$ cat config.mk
export PLATFORM = asap7
export DESIGN_NAME = alu_pipe
export DESIGN_NICKNAME = d
export VERILOG_FILES = /design/src/rtl/alu_pipe_pkg.sv /design/src/rtl/alu_pipe_core.sv /design/src/rtl/alu_pipe.sv
export SDC_FILE = /design/constraint.sdc
export NUM_CORES = 1
export LEC_CHECK = 0
export BUFFER_PORTS_ARGS = -buffer_cell BUFx4_ASAP7_75t_R
export CAP_MARGIN = 25
export CORE_MARGIN = 0.75
export CORE_UTILIZATION = 41
export CORNER = TC
export DETAILED_ROUTE_END_ITERATION = 8
export PLACE_DENSITY = 0.69
export SETUP_SLACK_MARGIN = 20.0
export SLEW_MARGIN = 10
export SYNTH_ARGS = -nofsm -noshare
export SYNTH_HDL_FRONTEND = slang
export SYNTH_SLANG_ARGS = --single-unit
$ cat constraint.sdc
# times in ps, capacitances in fF
create_clock -name clk -period 880 [get_ports clk]
set_input_delay 44 -clock clk [delete_from_list [all_inputs] [get_ports clk]]
set_output_delay 44 -clock clk [all_outputs]
set_load 2 [all_outputs]
$ cat src/rtl/alu_pipe_pkg.sv
// Shared processing-unit types.
// Holds the ALU operation encoding used across the pipeline.
package Pu_types;

  typedef enum logic [3:0] {
    ALU_ADD,
    ALU_SUB,
    ALU_NEG,
    ALU_AND,
    ALU_OR,
    ALU_XOR,
    ALU_NAND,
    ALU_NOR,
    ALU_ROTL,
    ALU_ESH,
    ALU_ESB,
    ALU_SHL,
    ALU_SHR,
    ALU_SRA
  } Alu_op;

endpackage

$ cat src/rtl/alu_pipe_core.sv
// Combinational ALU: result, carry/overflow and signed compare flags.
// Pure datapath; the pipeline wrapper registers its outputs.
module alu_core
  import Pu_types::*;
#(
  parameter int WIDTH = 32
) (
  input  Alu_op                      i_op,
  input  logic [WIDTH-1:0]           i_a,
  input  logic [WIDTH-1:0]           i_b,
  input  logic                       i_cin,
  input  logic [$clog2(WIDTH)-1:0]   i_dist,
  input  logic [$clog2(WIDTH)-1:0]   i_start,
  input  logic [$clog2(WIDTH)-1:0]   i_stop,
  output logic [WIDTH-1:0]           o_res,
  output logic                       o_cout,
  output logic                       o_ov,
  output logic                       o_lt,
  output logic                       o_gt,
  output logic                       o_eq
);

  localparam int HW = (WIDTH < 16) ? WIDTH : 16;

  logic [WIDTH-1:0]   w_x;
  logic [WIDTH-1:0]   w_y;
  logic               w_c;
  logic [WIDTH-1:0]   w_sum;
  logic               w_co;
  logic [2*WIDTH-1:0] w_dbl;
  logic [WIDTH-1:0]   w_rot;
  logic [WIDTH-1:0]   w_mask;
  logic               w_arith;

  // add, sub and neg share one adder: x + y + c
  always_comb begin
    w_x = i_a;
    w_y = i_b;
    w_c = i_cin;
    case (i_op)
      ALU_SUB: w_x = ~i_a;
      ALU_NEG: begin
        w_x = ~i_a;
        w_y = '0;
        w_c = 1'b1;
      end
      default: ;
    endcase
  end

  assign {w_co, w_sum} = {1'b0, w_x}
                       + {1'b0, w_y}
                       + {{WIDTH{1'b0}}, w_c};

  assign w_dbl = {i_a, i_a} << i_dist;
  assign w_rot = w_dbl[2*WIDTH-1:WIDTH];

  // mask positions count from the MSB (position 0)
  always_comb begin
    w_mask = '0;
    for (int i = 0; i < WIDTH; i++) begin
      if (i_start <= i_stop)
        w_mask[WIDTH-1-i] = (i >= int'(i_start))
                         && (i <= int'(i_stop));
      else
        w_mask[WIDTH-1-i] = (i >= int'(i_start))
                         || (i <= int'(i_stop));
    end
  end

  always_comb begin
    o_res   = w_sum;
    w_arith = 1'b0;
    case (i_op)
      ALU_ADD,
      ALU_SUB,
      ALU_NEG:  w_arith = 1'b1;
      ALU_AND:  o_res = i_a & i_b;
      ALU_OR:   o_res = i_a | i_b;
      ALU_XOR:  o_res = i_a ^ i_b;
      ALU_NAND: o_res = ~(i_a & i_b);
      ALU_NOR:  o_res = ~(i_a | i_b);
      ALU_ROTL: o_res = (w_rot & w_mask)
                      | (i_b & ~w_mask);
      ALU_ESH:  o_res = WIDTH'($signed(i_a[HW-1:0]));
      ALU_ESB:  o_res = WIDTH'($signed(i_a[7:0]));
      ALU_SHL:  o_res = i_a << i_dist;
      ALU_SHR:  o_res = i_a >> i_dist;
      ALU_SRA:  o_res = $unsigned($signed(i_a) >>> i_dist);
      default:  o_res = w_sum;
    endcase
  end

  assign o_cout = w_arith & w_co;
  assign o_ov   = w_arith
                & (w_x[WIDTH-1] == w_y[WIDTH-1])
                & (w_sum[WIDTH-1] != w_x[WIDTH-1]);
  assign o_eq   = (o_res == '0);
  assign o_lt   = o_res[WIDTH-1];
  assign o_gt   = !o_eq && !o_lt;

endmodule

$ cat src/rtl/alu_pipe.sv
// Pipelined ALU wrapper: STAGES register slices with valid/ready flow.
// Stage 1 captures the core result; later stages only move data.
module alu_pipe
  import Pu_types::*;
#(
  parameter int WIDTH  = 32,
  parameter int STAGES = 2,
  parameter int TAG_W  = 4
) (
  input  logic                      clk,
  input  logic                      reset,
  input  logic                      in_valid,
  output logic                      in_ready,
  input  Alu_op                     op,
  input  logic [WIDTH-1:0]          a,
  input  logic [WIDTH-1:0]          b,
  input  logic                      cin,
  input  logic [$clog2(WIDTH)-1:0]  rot_dist,
  input  logic [$clog2(WIDTH)-1:0]  rot_start,
  input  logic [$clog2(WIDTH)-1:0]  rot_stop,
  input  logic [TAG_W-1:0]          tag,
  output logic                      out_valid,
  input  logic                      out_ready,
  output logic [WIDTH-1:0]          res,
  output logic                      cout,
  output logic                      ov,
  output logic                      lt,
  output logic                      gt,
  output logic                      eq,
  output logic [TAG_W-1:0]          out_tag
);

  localparam int L = STAGES - 1;

  if (!(WIDTH == 8 || WIDTH == 16 ||
        WIDTH == 32 || WIDTH == 64)) begin : g_bad_width
    $error("alu_pipe: WIDTH must be 8, 16, 32 or 64");
  end
  if (STAGES < 1 || STAGES > 4) begin : g_bad_stages
    $error("alu_pipe: STAGES must be 1 to 4");
  end

  logic [WIDTH-1:0]  w_res;
  logic              w_cout;
  logic              w_ov;
  logic              w_lt;
  logic              w_gt;
  logic              w_eq;
  logic              w_acc;
  logic [STAGES-1:0] w_en;

  logic [STAGES-1:0] r_vld;
  logic [WIDTH-1:0]  r_res [STAGES];
  logic [4:0]        r_flg [STAGES];
  logic [TAG_W-1:0]  r_tag [STAGES];

  alu_core #(.WIDTH(WIDTH)) u_core (
    .i_op    (op),
    .i_a     (a),
    .i_b     (b),
    .i_cin   (cin),
    .i_dist  (rot_dist),
    .i_start (rot_start),
    .i_stop  (rot_stop),
    .o_res   (w_res),
    .o_cout  (w_cout),
    .o_ov    (w_ov),
    .o_lt    (w_lt),
    .o_gt    (w_gt),
    .o_eq    (w_eq)
  );

  // a stage moves when it or anything downstream has a hole
  for (genvar i = 0; i < STAGES; i++) begin : g_en
    assign w_en[i] = out_ready | !(&r_vld[STAGES-1:i]);
  end

  assign in_ready = !reset && (out_ready || !(|r_vld));
  assign w_acc    = in_valid && in_ready;

  always_ff @(posedge clk) begin
    if (reset) begin
      r_vld <= '0;
      for (int i = 0; i < STAGES; i++) begin
        r_res[i] <= '0;
        r_flg[i] <= '0;
        r_tag[i] <= '0;
      end
    end else begin
      if (w_en[0]) begin
        r_vld[0] <= w_acc;
        if (w_acc) begin
          r_res[0] <= w_res;
          r_flg[0] <= {w_cout, w_ov, w_lt, w_gt, w_eq};
          r_tag[0] <= tag;
        end
      end
      for (int i = 1; i < STAGES; i++) begin
        if (w_en[i]) begin
          r_vld[i] <= r_vld[i-1];
          r_res[i] <= r_res[i-1];
          r_flg[i] <= r_flg[i-1];
          r_tag[i] <= r_tag[i-1];
        end
      end
    end
  end

  // idle output reads as a zero result, hence eq stays high
  assign out_valid = r_vld[L];
  assign res       = out_valid ? r_res[L] : '0;
  assign {cout, ov, lt, gt} =
    out_valid ? r_flg[L][4:1] : 4'b0;
  assign eq        = out_valid ? r_flg[L][0] : 1'b1;
  assign out_tag   = out_valid ? r_tag[L] : '0;

endmodule

$ cat asap7_excerpts/config.mk
# Excerpt of asap7/config.mk
# A value set with ?= is a default, which the design's own settings replace.
export DONT_USE_CELLS          = *x1p*_ASAP7* *xp*_ASAP7*
export DONT_USE_CELLS          += SDF* ICG*
export IO_PLACER_H             ?= M4
export IO_PLACER_V             ?= M5
export PLACE_DENSITY ?= 0.60
export MIN_ROUTING_LAYER       ?= M2
export MIN_CLK_ROUTING_LAYER   ?= M4
export MAX_ROUTING_LAYER       ?= M7
$ cat asap7_excerpts/tech.lef
# Excerpt of asap7/lef/asap7_tech_1x_201209.lef
LAYER M2
  TYPE ROUTING ;
  DIRECTION HORIZONTAL ;
  WIDTH 0.018 ;
  PITCH 0.045 0.036 ;
END M2
LAYER M3
  TYPE ROUTING ;
  DIRECTION VERTICAL ;
  PITCH 0.036 ;
  WIDTH 0.018 ;
END M3
LAYER M4
  TYPE ROUTING ;
  DIRECTION HORIZONTAL ;
  PITCH 0.048 ;
  WIDTH 0.024 ;
END M4
LAYER M5
  TYPE ROUTING ;
  DIRECTION VERTICAL ;
  PITCH 0.048 ;
  WIDTH 0.024 ;
END M5
LAYER M6
  TYPE ROUTING ;
  DIRECTION HORIZONTAL ;
  PITCH 0.064 ;
  WIDTH 0.032 ;
END M6
LAYER M7
  TYPE ROUTING ;
  DIRECTION VERTICAL ;
  PITCH 0.064 ;
  WIDTH 0.032 ;
  TYPE ROUTING ;
  DIRECTION VERTICAL ;
END M7
# Excerpt of asap7/lef/asap7sc7p5t_28_R_1x_220121a.lef
SITE asap7sc7p5t
  CLASS CORE ;
  SIZE 0.054 BY 0.270 ;
END asap7sc7p5t
$ cat asap7_excerpts/setRC.tcl
# Excerpt of asap7/setRC.tcl
# Resistance in kohm and capacitance in fF, per um of wire. Final timing uses extracted values instead.
set_layer_rc -layer M2 -resistance 4.62311E-02 -capacitance 1.84542E-01
set_layer_rc -layer M3 -resistance 3.63251E-02 -capacitance 1.53955E-01
set_layer_rc -layer M4 -resistance 2.03083E-02 -capacitance 1.89434E-01
set_layer_rc -layer M5 -resistance 1.93005E-02 -capacitance 1.71593E-01
set_layer_rc -layer M6 -resistance 1.18619E-02 -capacitance 1.76146E-01
set_layer_rc -layer M7 -resistance 1.25311E-02 -capacitance 1.47030E-01
set_wire_rc -signal -resistance 3.23151E-02 -capacitance 1.73323E-01
set_wire_rc -clock -resistance 5.13971E-02 -capacitance 1.44549E-01
$ cat asap7_excerpts/cells.lib
/* Excerpt of the cell library that the flow read, with its values unchanged. It holds, for a
   selection of cell families, the type with the most instances after synthesis. It also covers part
   of the worst setup path after synthesis. Delay tables are given for some arcs of that path, cut
   to the rows and columns near its slews and loads. Of an arc's conditions, only those that set its
   delay on the path are kept. The other tables are samples, cut to their first index points. Units
   and nominal conditions, the same in each file, are given once. Other cells, attributes and tables
   are omitted. */
/* asap7/lib/NLDM/asap7sc7p5t_AO_RVT_TT_nldm_211120.lib.gz */
library (asap7sc7p5t_AO_RVT_TT_nldm_211120) {
  delay_model : table_lookup;
  capacitive_load_unit (1,ff);
  leakage_power_unit : "1pW";
  time_unit : "1ps";
  voltage_unit : "1V";
  input_threshold_pct_fall : 50;
  input_threshold_pct_rise : 50;
  nom_temperature : 25;
  nom_voltage : 0.7;
  output_threshold_pct_fall : 50;
  output_threshold_pct_rise : 50;
  slew_lower_threshold_pct_fall : 10;
  slew_lower_threshold_pct_rise : 10;
  slew_upper_threshold_pct_fall : 90;
  slew_upper_threshold_pct_rise : 90;
  operating_conditions (PVT_0P7V_25C) {
    process : 1;
    temperature : 25;
    voltage : 0.7;
  }
  lu_table_template (delay_template_7x7_x1) {
    variable_1 : input_net_transition;
    variable_2 : total_output_net_capacitance;
  }
  power_lut_template (power_template_7x7_x1) {
    variable_1 : input_transition_time;
    variable_2 : total_output_net_capacitance;
  }
  cell (AO21x1_ASAP7_75t_R) {
    area : 0.08748;
    leakage_power () {
      value : 121.333;
    }
    pin (Y) {
      direction : output;
      function : "(A1 * A2) + (B)";
      max_capacitance : 46.08;
      internal_power () {
        related_pin : "B";
        when : "(!A1 * !A2)";
        rise_power (power_template_7x7_x1) {
          index_1 ("5, 10");
          index_2 ("0.72, 1.44, 2.88");
          values ( \
            "0.101072, 0.105126, 0.108445", \
            "0.096912, 0.100737, 0.104178" \
          );
        }
      }
    }
    pin (A1) {
      direction : input;
      capacitance : 0.556025;
      rise_capacitance : 0.556025;
      fall_capacitance : 0.547479;
    }
    pin (A2) {
      direction : input;
      capacitance : 0.57002;
      rise_capacitance : 0.57002;
      fall_capacitance : 0.56961;
    }
    pin (B) {
      direction : input;
      capacitance : 0.570737;
      rise_capacitance : 0.56451;
      fall_capacitance : 0.570737;
    }
  }
  cell (AO22x2_ASAP7_75t_R) {
    area : 0.1458;
    pin (Y) {
      direction : output;
      function : "(A1 * A2) + (B1 * B2)";
      max_capacitance : 92.16;
      timing () {
        related_pin : "B2";
        timing_sense : positive_unate;
        timing_type : combinational;
        when : "(!A1 * A2 * B1)";
        cell_rise (delay_template_7x7_x1) {
          index_1 ("5, 10, 20, 40");
          index_2 ("1.44, 2.88, 5.76");
          values ( \
            "21.332, 25.1311, 31.6248", \
            "22.8768, 26.7289, 33.2076", \
            "26.0481, 29.8254, 36.3211", \
            "31.5161, 35.369, 41.9035" \
          );
        }
      }
    }
    pin (A1) {
      direction : input;
      capacitance : 0.510194;
      rise_capacitance : 0.510194;
      fall_capacitance : 0.509148;
    }
    pin (A2) {
      direction : input;
      capacitance : 0.558678;
      rise_capacitance : 0.552116;
      fall_capacitance : 0.558678;
    }
    pin (B1) {
      direction : input;
      capacitance : 0.546109;
      rise_capacitance : 0.546109;
      fall_capacitance : 0.537744;
    }
    pin (B2) {
      direction : input;
      capacitance : 0.584891;
      rise_capacitance : 0.584861;
      fall_capacitance : 0.584891;
    }
  }
}
/* asap7/lib/NLDM/asap7sc7p5t_INVBUF_RVT_TT_nldm_220122.lib.gz */
library (asap7sc7p5t_INVBUF_RVT_TT_nldm_211120) {
  lu_table_template (delay_template_7x7_x1) {
    variable_1 : input_net_transition;
    variable_2 : total_output_net_capacitance;
  }
  cell (BUFx2_ASAP7_75t_R) {
    area : 0.0729;
    leakage_power () {
      value : 136.426;
    }
    pin (Y) {
      direction : output;
      function : "A";
      max_capacitance : 92.16;
      timing () {
        related_pin : "A";
        timing_sense : positive_unate;
        timing_type : combinational;
        cell_fall (delay_template_7x7_x1) {
          index_1 ("10, 20, 40, 80");
          index_2 ("2.88, 5.76, 11.52");
          values ( \
            "23.2247, 28.4881, 38.1668", \
            "26.8191, 32.0155, 41.7962", \
            "33.4216, 38.7057, 48.4234", \
            "42.5447, 48.1008, 57.9234" \
          );
        }
      }
    }
    pin (A) {
      direction : input;
      capacitance : 0.534279;
      rise_capacitance : 0.534279;
      fall_capacitance : 0.53423;
    }
  }
  cell (INVx1_ASAP7_75t_R) {
    area : 0.04374;
    pin (Y) {
      direction : output;
      function : "!A";
      max_capacitance : 46.08;
      timing () {
        related_pin : "A";
        timing_sense : negative_unate;
        timing_type : combinational;
        cell_rise (delay_template_7x7_x1) {
          index_1 ("10, 20, 40, 80, 160");
          index_2 ("0.72, 1.44, 2.88, 5.76");
          values ( \
            "8.69936, 11.6159, 17.3129, 28.738", \
            "11.5932, 15.2686, 21.1646, 32.4575", \
            "15.6899, 20.6986, 28.2361, 39.9619", \
            "21.0838, 28.1233, 38.7407, 54.3196", \
            "28.5652, 38.3047, 53.061, 74.7708" \
          );
        }
      }
    }
    pin (A) {
      direction : input;
      capacitance : 0.619928;
      rise_capacitance : 0.619928;
      fall_capacitance : 0.619647;
    }
  }
}
/* asap7/lib/NLDM/asap7sc7p5t_OA_RVT_TT_nldm_211120.lib.gz */
library (asap7sc7p5t_OA_RVT_TT_nldm_211120) {
  lu_table_template (delay_template_7x7_x1) {
    variable_1 : input_net_transition;
    variable_2 : total_output_net_capacitance;
  }
  power_lut_template (power_template_7x7_x1) {
    variable_1 : input_transition_time;
    variable_2 : total_output_net_capacitance;
  }
  cell (OA211x2_ASAP7_75t_R) {
    area : 0.11664;
    leakage_power () {
      value : 158.446;
    }
    pin (Y) {
      direction : output;
      function : "(A1 * B * C) + (A2 * B * C)";
      max_capacitance : 92.16;
      internal_power () {
        related_pin : "C";
        when : "(!A1 * A2 * B)";
        rise_power (power_template_7x7_x1) {
          index_1 ("5, 10");
          index_2 ("1.44, 2.88");
          values ( \
            "0.182451, 0.188444", \
            "0.18054, 0.186668" \
          );
        }
      }
    }
    pin (A1) {
      direction : input;
      capacitance : 0.488092;
      rise_capacitance : 0.483123;
      fall_capacitance : 0.488092;
    }
    pin (A2) {
      direction : input;
      capacitance : 0.516908;
      rise_capacitance : 0.516651;
      fall_capacitance : 0.516908;
    }
    pin (B) {
      direction : input;
      capacitance : 0.393812;
      rise_capacitance : 0.393812;
      fall_capacitance : 0.387549;
    }
    pin (C) {
      direction : input;
      capacitance : 0.404454;
      rise_capacitance : 0.404454;
      fall_capacitance : 0.395856;
    }
  }
  cell (OA21x2_ASAP7_75t_R) {
    area : 0.10206;
    pin (Y) {
      direction : output;
      function : "(A1 * B) + (A2 * B)";
      max_capacitance : 92.16;
      timing () {
        related_pin : "A2";
        timing_sense : positive_unate;
        timing_type : combinational;
        cell_rise (delay_template_7x7_x1) {
          index_1 ("5, 10, 20");
          index_2 ("1.44, 2.88");
          values ( \
            "20.4887, 24.1613", \
            "21.9589, 25.6327", \
            "25.0815, 28.7889" \
          );
        }
      }
    }
    pin (A1) {
      direction : input;
      capacitance : 0.554684;
      rise_capacitance : 0.547145;
      fall_capacitance : 0.554684;
    }
    pin (A2) {
      direction : input;
      capacitance : 0.584891;
      rise_capacitance : 0.583924;
      fall_capacitance : 0.584891;
    }
    pin (B) {
      direction : input;
      capacitance : 0.572654;
      rise_capacitance : 0.572654;
      fall_capacitance : 0.565111;
    }
  }
}
/* asap7/lib/NLDM/asap7sc7p5t_SIMPLE_RVT_TT_nldm_211120.lib.gz */
library (asap7sc7p5t_SIMPLE_RVT_TT_nldm_211120) {
  lu_table_template (delay_template_7x7_x1) {
    variable_1 : input_net_transition;
    variable_2 : total_output_net_capacitance;
  }
  cell (AND5x1_ASAP7_75t_R) {
    area : 0.11664;
    pin (Y) {
      direction : output;
      function : "(A * B * C * D * E)";
      max_capacitance : 368.64;
      timing () {
        related_pin : "D";
        timing_sense : positive_unate;
        timing_type : combinational;
        cell_rise (delay_template_7x7_x1) {
          index_1 ("10, 20");
          index_2 ("5.76, 11.52");
          values ( \
            "61.2407, 84.7712", \
            "63.0427, 86.5839" \
          );
        }
      }
    }
    pin (A) {
      direction : input;
      capacitance : 0.515454;
      rise_capacitance : 0.513543;
      fall_capacitance : 0.515454;
    }
    pin (B) {
      direction : input;
      capacitance : 0.467662;
      rise_capacitance : 0.467662;
      fall_capacitance : 0.45698;
    }
    pin (C) {
      direction : input;
      capacitance : 0.466734;
      rise_capacitance : 0.466734;
      fall_capacitance : 0.454886;
    }
    pin (D) {
      direction : input;
      capacitance : 0.468173;
      rise_capacitance : 0.468173;
      fall_capacitance : 0.455267;
    }
    pin (E) {
      direction : input;
      capacitance : 0.505024;
      rise_capacitance : 0.505024;
      fall_capacitance : 0.491115;
    }
  }
  cell (OR3x1_ASAP7_75t_R) {
    area : 0.08748;
    pin (Y) {
      direction : output;
      function : "(A) + (B) + (C)";
      max_capacitance : 46.08;
      timing () {
        related_pin : "C";
        timing_sense : positive_unate;
        timing_type : combinational;
        cell_fall (delay_template_7x7_x1) {
          index_1 ("5, 10, 20");
          index_2 ("0.72, 1.44");
          values ( \
            "27.9606, 31.5357", \
            "29.074, 32.6708", \
            "31.1625, 34.7543" \
          );
        }
      }
    }
    pin (A) {
      direction : input;
      capacitance : 0.591509;
      rise_capacitance : 0.591509;
      fall_capacitance : 0.589412;
    }
    pin (B) {
      direction : input;
      capacitance : 0.553062;
      rise_capacitance : 0.541743;
      fall_capacitance : 0.553062;
    }
    pin (C) {
      direction : input;
      capacitance : 0.553348;
      rise_capacitance : 0.540973;
      fall_capacitance : 0.553348;
    }
  }
}
== The excerpt's cells in the synthesized netlist ==
Instances and area
  AO21x1: count 243, area 21.258 µm²
  BUFx2: count 235, area 17.132 µm²
  OA211x2: count 213, area 24.844 µm²
  OA21x2: count 202, area 20.616 µm²
  OR3x1: count 192, area 16.796 µm²
  INVx1: count 113, area 4.943 µm²
  AND5x1: count 8, area 0.933 µm²
  AO22x2: count 1, area 0.146 µm²
  types not in the excerpt (45): count 1412, area 178.445 µm²
  total: count 2619, area 285.112 µm²

== Cell delays on the worst setup path before layout ==
Ideal clock, no wire load.
Launch
  path type: input port to flip-flop
  arrival at the input port: 44.0 ps
Arc by arc
  BUFx6f: arc A->Y, transitions fall->fall, input transition 0.0 ps, load capacitance 6.38 fF, cell delay 16.7 ps, arrival at the output 60.7 ps
  OR2x2: arc A->Y, transitions fall->fall, input transition 11.9 ps, load capacitance 1.20 fF, cell delay 24.6 ps, arrival at the output 85.3 ps
  BUFx6f: arc A->Y, transitions fall->fall, input transition 10.4 ps, load capacitance 4.66 fF, cell delay 19.2 ps, arrival at the output 104.5 ps
  OR3x1: arc C->Y, transitions fall->fall, input transition 10.0 ps, load capacitance 0.63 fF, cell delay 28.6 ps, arrival at the output 133.1 ps
  BUFx3: arc A->Y, transitions fall->fall, input transition 11.4 ps, load capacitance 5.76 fF, cell delay 24.8 ps, arrival at the output 157.9 ps
  BUFx3: arc A->Y, transitions fall->fall, input transition 17.5 ps, load capacitance 5.40 fF, cell delay 26.6 ps, arrival at the output 184.5 ps
  BUFx2: arc A->Y, transitions fall->fall, input transition 16.8 ps, load capacitance 4.69 fF, cell delay 28.9 ps, arrival at the output 213.5 ps
  BUFx2: arc A->Y, transitions fall->fall, input transition 20.3 ps, load capacitance 6.70 fF, cell delay 33.7 ps, arrival at the output 247.2 ps
  NAND2x1: arc B->Y, transitions fall->rise, input transition 26.8 ps, load capacitance 1.82 fF, cell delay 20.4 ps, arrival at the output 267.6 ps
  FAx1: arc A->CON, transitions rise->fall, input transition 23.6 ps, load capacitance 1.73 fF, cell delay 25.5 ps, arrival at the output 293.1 ps
  INVx1: arc A->Y, transitions fall->rise, input transition 35.8 ps, load capacitance 1.49 fF, cell delay 19.8 ps, arrival at the output 312.9 ps
  FAx1: arc CI->CON, transitions rise->fall, input transition 22.7 ps, load capacitance 2.58 fF, cell delay 30.8 ps, arrival at the output 343.7 ps
  INVx1: arc A->Y, transitions fall->rise, input transition 45.8 ps, load capacitance 3.52 fF, cell delay 32.5 ps, arrival at the output 376.2 ps
  OR5x1: arc D->Y, transitions rise->rise, input transition 40.4 ps, load capacitance 0.51 fF, cell delay 29.2 ps, arrival at the output 405.4 ps
  AND5x1: arc A->Y, transitions rise->rise, input transition 10.1 ps, load capacitance 0.84 fF, cell delay 36.1 ps, arrival at the output 441.5 ps
  AO211x2: arc A2->Y, transitions rise->rise, input transition 17.8 ps, load capacitance 1.88 fF, cell delay 30.8 ps, arrival at the output 472.3 ps
  AOI211x1: arc A2->Y, transitions rise->fall, input transition 15.1 ps, load capacitance 1.53 fF, cell delay 22.8 ps, arrival at the output 495.0 ps
  AO221x1: arc B1->Y, transitions fall->fall, input transition 31.8 ps, load capacitance 2.49 fF, cell delay 42.1 ps, arrival at the output 537.1 ps
  AO21x1: arc A1->Y, transitions fall->fall, input transition 23.8 ps, load capacitance 1.32 fF, cell delay 28.0 ps, arrival at the output 565.1 ps
  AO221x1: arc B2->Y, transitions fall->fall, input transition 13.9 ps, load capacitance 0.84 fF, cell delay 30.4 ps, arrival at the output 595.6 ps
  XNOR2x2: arc B->Y, transitions fall->rise, input transition 13.0 ps, load capacitance 0.58 fF, cell delay 28.7 ps, arrival at the output 624.2 ps
  OA21x2: arc A2->Y, transitions rise->rise, input transition 9.5 ps, load capacitance 1.42 fF, cell delay 21.8 ps, arrival at the output 646.0 ps
  AND5x1: arc D->Y, transitions rise->rise, input transition 12.4 ps, load capacitance 0.95 fF, cell delay 42.0 ps, arrival at the output 688.0 ps
  AND5x2: arc D->Y, transitions rise->rise, input transition 18.6 ps, load capacitance 1.55 fF, cell delay 42.9 ps, arrival at the output 730.9 ps
  AO22x2: arc B2->Y, transitions rise->rise, input transition 17.3 ps, load capacitance 0.56 fF, cell delay 22.9 ps, arrival at the output 753.8 ps
End of the path
  arrival: 753.8 ps
  data required time: 861.8 ps
  path slack: 108.0 ps

==> impl_summary.txt <==
----------------------------------------------------
[Clocking]
  Buffers inserted during post-CTS setup optimization ... 0
  Cell at the root of the clock tree ... BUFx8_ASAP7_75t_R
  Resize count post-CTS ... 0
  Register clock-pin slew on the reported worst setup and hold paths ... 16 ps
  Level count of the clock H-tree ... 3
  TritonCTS clock tree ... built
  Number of buffers inserted for hold repair after clock tree synthesis ... 0
  Clock latency on the worst-skew pair ... 54 ps
  Maximum count of clock buffers along a single path ... 2
  Clock sink total ... 82
  Total clock buffers created by CTS ... 9

[Detailed routing]
  Final ANT Viol Nets ... 0
  Final routed DRC violation total ... 0
  WL/cell ... 3.79 microns
  Average vias per placed instance ... 10.3
  Total Wirelength ... 10.5 mm
  DRT iter0 DRCs ... between 900 and 1000
  Via Count ... 28700
  First-pass detailed-route iteration total ... 8

[Critical path]
  First element of the critical path ... op[3]
  Reg-to-reg endpoint ... r_flg[0][0]
  Crit path DAT ... 786 ps
  Delay of the slowest cell on the worst path ... 61 ps
  Number of logic stages on the critical path including buffering ... 20
  Slowest-stage cell, CP ... BUFx3_ASAP7_75t_R
  Crit path buffers/inverters ... 4
  Capture point of the worst path ... r_flg[0][0]
  Sort of element at the start of the critical path ... input port
  Critical setup path kind ... in2reg
  Internal reg-to-reg setup slack ... about 270 ps
  Gate family responsible for the most delay along the worst path ... simple AND/OR/NAND/NOR gates
  Type of element capturing the critical path ... register
  Critical path cell sequence ... BUFx4 -> BUFx3 -> OR2x2 -> OR3x1 -> BUFx3 -> NAND2x1 -> FAx1 -> INVx1 -> OR5x1 -> AND5x1 -> AO211x2 -> AOI211x1 -> AO221x1 -> XNOR2x2 -> OAI22x1 -> AND4x1 -> AND4x1 -> AND5x1 -> AND5x2 -> AO22x2
  Worst EP required ... 921 ps
  Maximum net fanout on the critical path ... 45
  Worst reg2reg startpoint ... r_vld[1]
  Cell count of the worst reg-to-reg path ... 11

[Logic synthesis]
  Syn_area_per_cell ... between 0.1 and 0.15 sq um
  Dominant combinational cell family by area after synthesis ... compound AO/OA/AOI/OAI gates
  Compound-Gate Fraction of Synth Area ... 48.3%
  Cell type with the largest total area after synthesis ... OA211x2_ASAP7_75t_R
  Area share of xor/xnor cells in the synthesized design ... 3.33%
  Number of cells produced by synthesis ... 2619
  Dominant synthesized flop cell ... DFFHQNx1_ASAP7_75t_R
  Fraction of post-synthesis cell area in the top cell type by area ... 8.71%
  Post-synthesis net count ... 2713
  Sequential share of the synthesized area ... 8.39%
  Post-Synthesis Cell Area ... between 200 and 300 sq um
  Adder and majority gate portion of the synthesized area ... 1.48%
  Simple-gate portion of the synthesized area ... 29.5%
  Distinct cell type count of the synthesized netlist ... 53
  Synthesis-stage register bit count ... 82
  Fraction of synthesis flops using an asynchronous set or reset pin ... 0%
  Yosys warns ... 1
  Area contributors post-synth ... OA211x2_ASAP7_75t_R (8.7%), DFFHQNx1_ASAP7_75t_R (8.4%), AO21x1_ASAP7_75t_R (7.5%), OA21x2_ASAP7_75t_R (7.2%), BUFx2_ASAP7_75t_R (6.0%)

[STA]
  Achievable Freq ... 1340 MHz
  Final setup skew ... 2.83 ps
  Clock period minus final worst setup slack ... 745 ps
  Final-report max-slew violation count ... 0
  Tightest slew margin relative to the limit ... 25.4%
  Fin Setup TNS ... 0 ps
  Worst Tran Pin Value ... 239 ps
  Min setup slack post-route ... 135 ps
  Final setup viols ... 0
  Period utilization ... 84.7%
  RSZ-0062 raised after global routing ... no
  Hold violation count in the final report ... 0

[Global route]
  Global routing usage summed across all routing layers ... 15.5%
  Remaining Overflow, GRT ... 0
  Largest net degree at the start of global routing ... 93
  Via count of the first global-routing pass ... 23400
  Wire length of the first global-routing pass ... 14.7 mm

[Hold path]
  Path type of the worst min-delay path ... in2reg

[Die]
  Placement Rows ... 97
  Total die area ... 777 sq um
  Core region area ... 690 sq um
  Die height ... 27.9 microns
  IO Pins ... approximately 140
  Die width ... roughly 28 microns
  Starting density of the core ... 41.3%

[Layout]
  Commonest cells after routing, fill and taps aside ... AO21x1_ASAP7_75t_R (243), OA211x2_ASAP7_75t_R (213), OA21x2_ASAP7_75t_R (202), OR3x1_ASAP7_75t_R (192), AND2x2_ASAP7_75t_R (152)
  Antenna cell count ... 0
  Fraction of final layout cells with drive strength greater than 1 ... 40.5%
  Relative area change from synthesis to final layout ... 1.97%
  Total Nets Final ... between 2000 and 3000
  Leading cell type in the layout, fill and taps excluded ... AO21x1_ASAP7_75t_R

[Power and ir drop]
  Peak ir drop on the vdd network ... 1.37 mV
  Leakage component of the power ... about 230 nW
  Power per standard cell area ... 2220 mW/mm^2

[Place]
  Count of input and output buffers ... 134
  Total half-perimeter wirelength after legalization and detailed placement ... 8.12 mm
  Place WS ... between 70 and 80 ps
  Placer's final routability congestion estimate ... 0.748

[Outcome]
  Result of the run ... completed

[Job]
  Maxcap violations ... 0

----------------------------------------------------
==> layout make-up <==
cell class	count	area, sq um
timing repair buffer	163	16.6
fill	3415	399
multi-input combinational	2153	235
clock inverter	2	0.146
inverter	114	5.04
clock buffer	14	2.61
sequential	82	23.9
tap	243	7.09
==> kinds of logic after synthesis <==
logic type      count (synthesis)
buf+inv                       384
flops                          82
fa+ha+maj                      31
simple gates                  925
compound gates               1138
xor+xnor                       59
==> Yosys cell counts, types with 3 or more instances <==
| cell | instances |
|---|---|
| AND5x1_ASAP7_75t_R | 8 |
| AO21x1_ASAP7_75t_R | 243 |
| OAI21x1_ASAP7_75t_R | 102 |
| OA22x2_ASAP7_75t_R | 13 |
| BUFx4f_ASAP7_75t_R | 4 |
| AOI211x1_ASAP7_75t_R | 47 |
| INVx1_ASAP7_75t_R | 113 |
| AO32x1_ASAP7_75t_R | 54 |
| AO222x2_ASAP7_75t_R | 6 |
| NAND2x1_ASAP7_75t_R | 142 |
| NOR3x1_ASAP7_75t_R | 9 |
| MAJx2_ASAP7_75t_R | 29 |
| NAND3x1_ASAP7_75t_R | 7 |
| OAI22x1_ASAP7_75t_R | 50 |
| AOI21x1_ASAP7_75t_R | 54 |
| AOI221x1_ASAP7_75t_R | 6 |
| OR5x1_ASAP7_75t_R | 6 |
| DFFHQNx1_ASAP7_75t_R | 82 |
| AND4x1_ASAP7_75t_R | 35 |
| BUFx6f_ASAP7_75t_R | 9 |
| OA221x2_ASAP7_75t_R | 3 |
| XNOR2x2_ASAP7_75t_R | 44 |
| AO31x2_ASAP7_75t_R | 17 |
| AO221x1_ASAP7_75t_R | 33 |
| OA211x2_ASAP7_75t_R | 213 |
| AO211x2_ASAP7_75t_R | 31 |
| AOI22x1_ASAP7_75t_R | 12 |
| AND2x2_ASAP7_75t_R | 152 |
| OA33x2_ASAP7_75t_R | 9 |
| OA21x2_ASAP7_75t_R | 202 |
| BUFx3_ASAP7_75t_R | 22 |
| OR3x1_ASAP7_75t_R | 192 |
| NOR2x1_ASAP7_75t_R | 124 |
| OR2x2_ASAP7_75t_R | 79 |
| OR4x1_ASAP7_75t_R | 35 |
| AND3x1_ASAP7_75t_R | 126 |
| BUFx2_ASAP7_75t_R | 235 |
| XOR2x2_ASAP7_75t_R | 13 |
| AO22x1_ASAP7_75t_R | 25 |
| OA31x2_ASAP7_75t_R | 13 |
==> worst min-delay path by stage <==
stage / start / to / slack [ps] / cells past startpoint
4_1_cts: tag[0] / r_tag[0][0] / 21 / 2
5_1_grt: tag[3] / r_tag[0][3] / 19 / 2
3_5_place_dp: r_res[0][7] / r_res[0][39] / 52 / 1
3_3_place_gp: r_res[0][3] / r_res[0][35] / 52 / 1
6_report: tag[3] / r_tag[0][3] / 22 / 2
2_1_floorplan: r_res[0][16] / r_res[0][48] / 50 / 1
==> per-stage QoR <==
stage                     utilization [%]  cell area [sq um]  power, mW  hold WS [ps]  std cells
final                                42.1                291      0.646          21.6       2771
after detailed placement             41.7                288      0.538          51.6       2755
after global placement               41.7                288      0.535          51.7       2755
after global routing                 42.1                291      0.656          19.4       2771
after CTS                            42.1                291      0.634          21.1       2771
after floorplan                         -                285      0.476          50.2       2619
==> layer usage <==
layer	GRT usage (%)	wire (microns)	up-vias
M3	30.0	4790	3519
M2	33.3	3060	15000
M5	4.63	536	15
M1	-	-	9639
M4	7.74	2110	462
M7	0	0	-
M6	0.00810	18	0
==> power breakdown <==
group	internal (mW)	total (mW)	switching (mW)
Combinational	0.179	0.411	0.231
Clock	0.0596	0.0984	0.0388
Sequential	0.126	0.136	0.0105
Total	0.365	0.646	0.281
==> state kept, by name (all words and copies together), names as in the netlist <==
register	flops
r_flg	10
r_tag	8
r_res	62
r_vld	2
(Power assumes the default switching activity.)
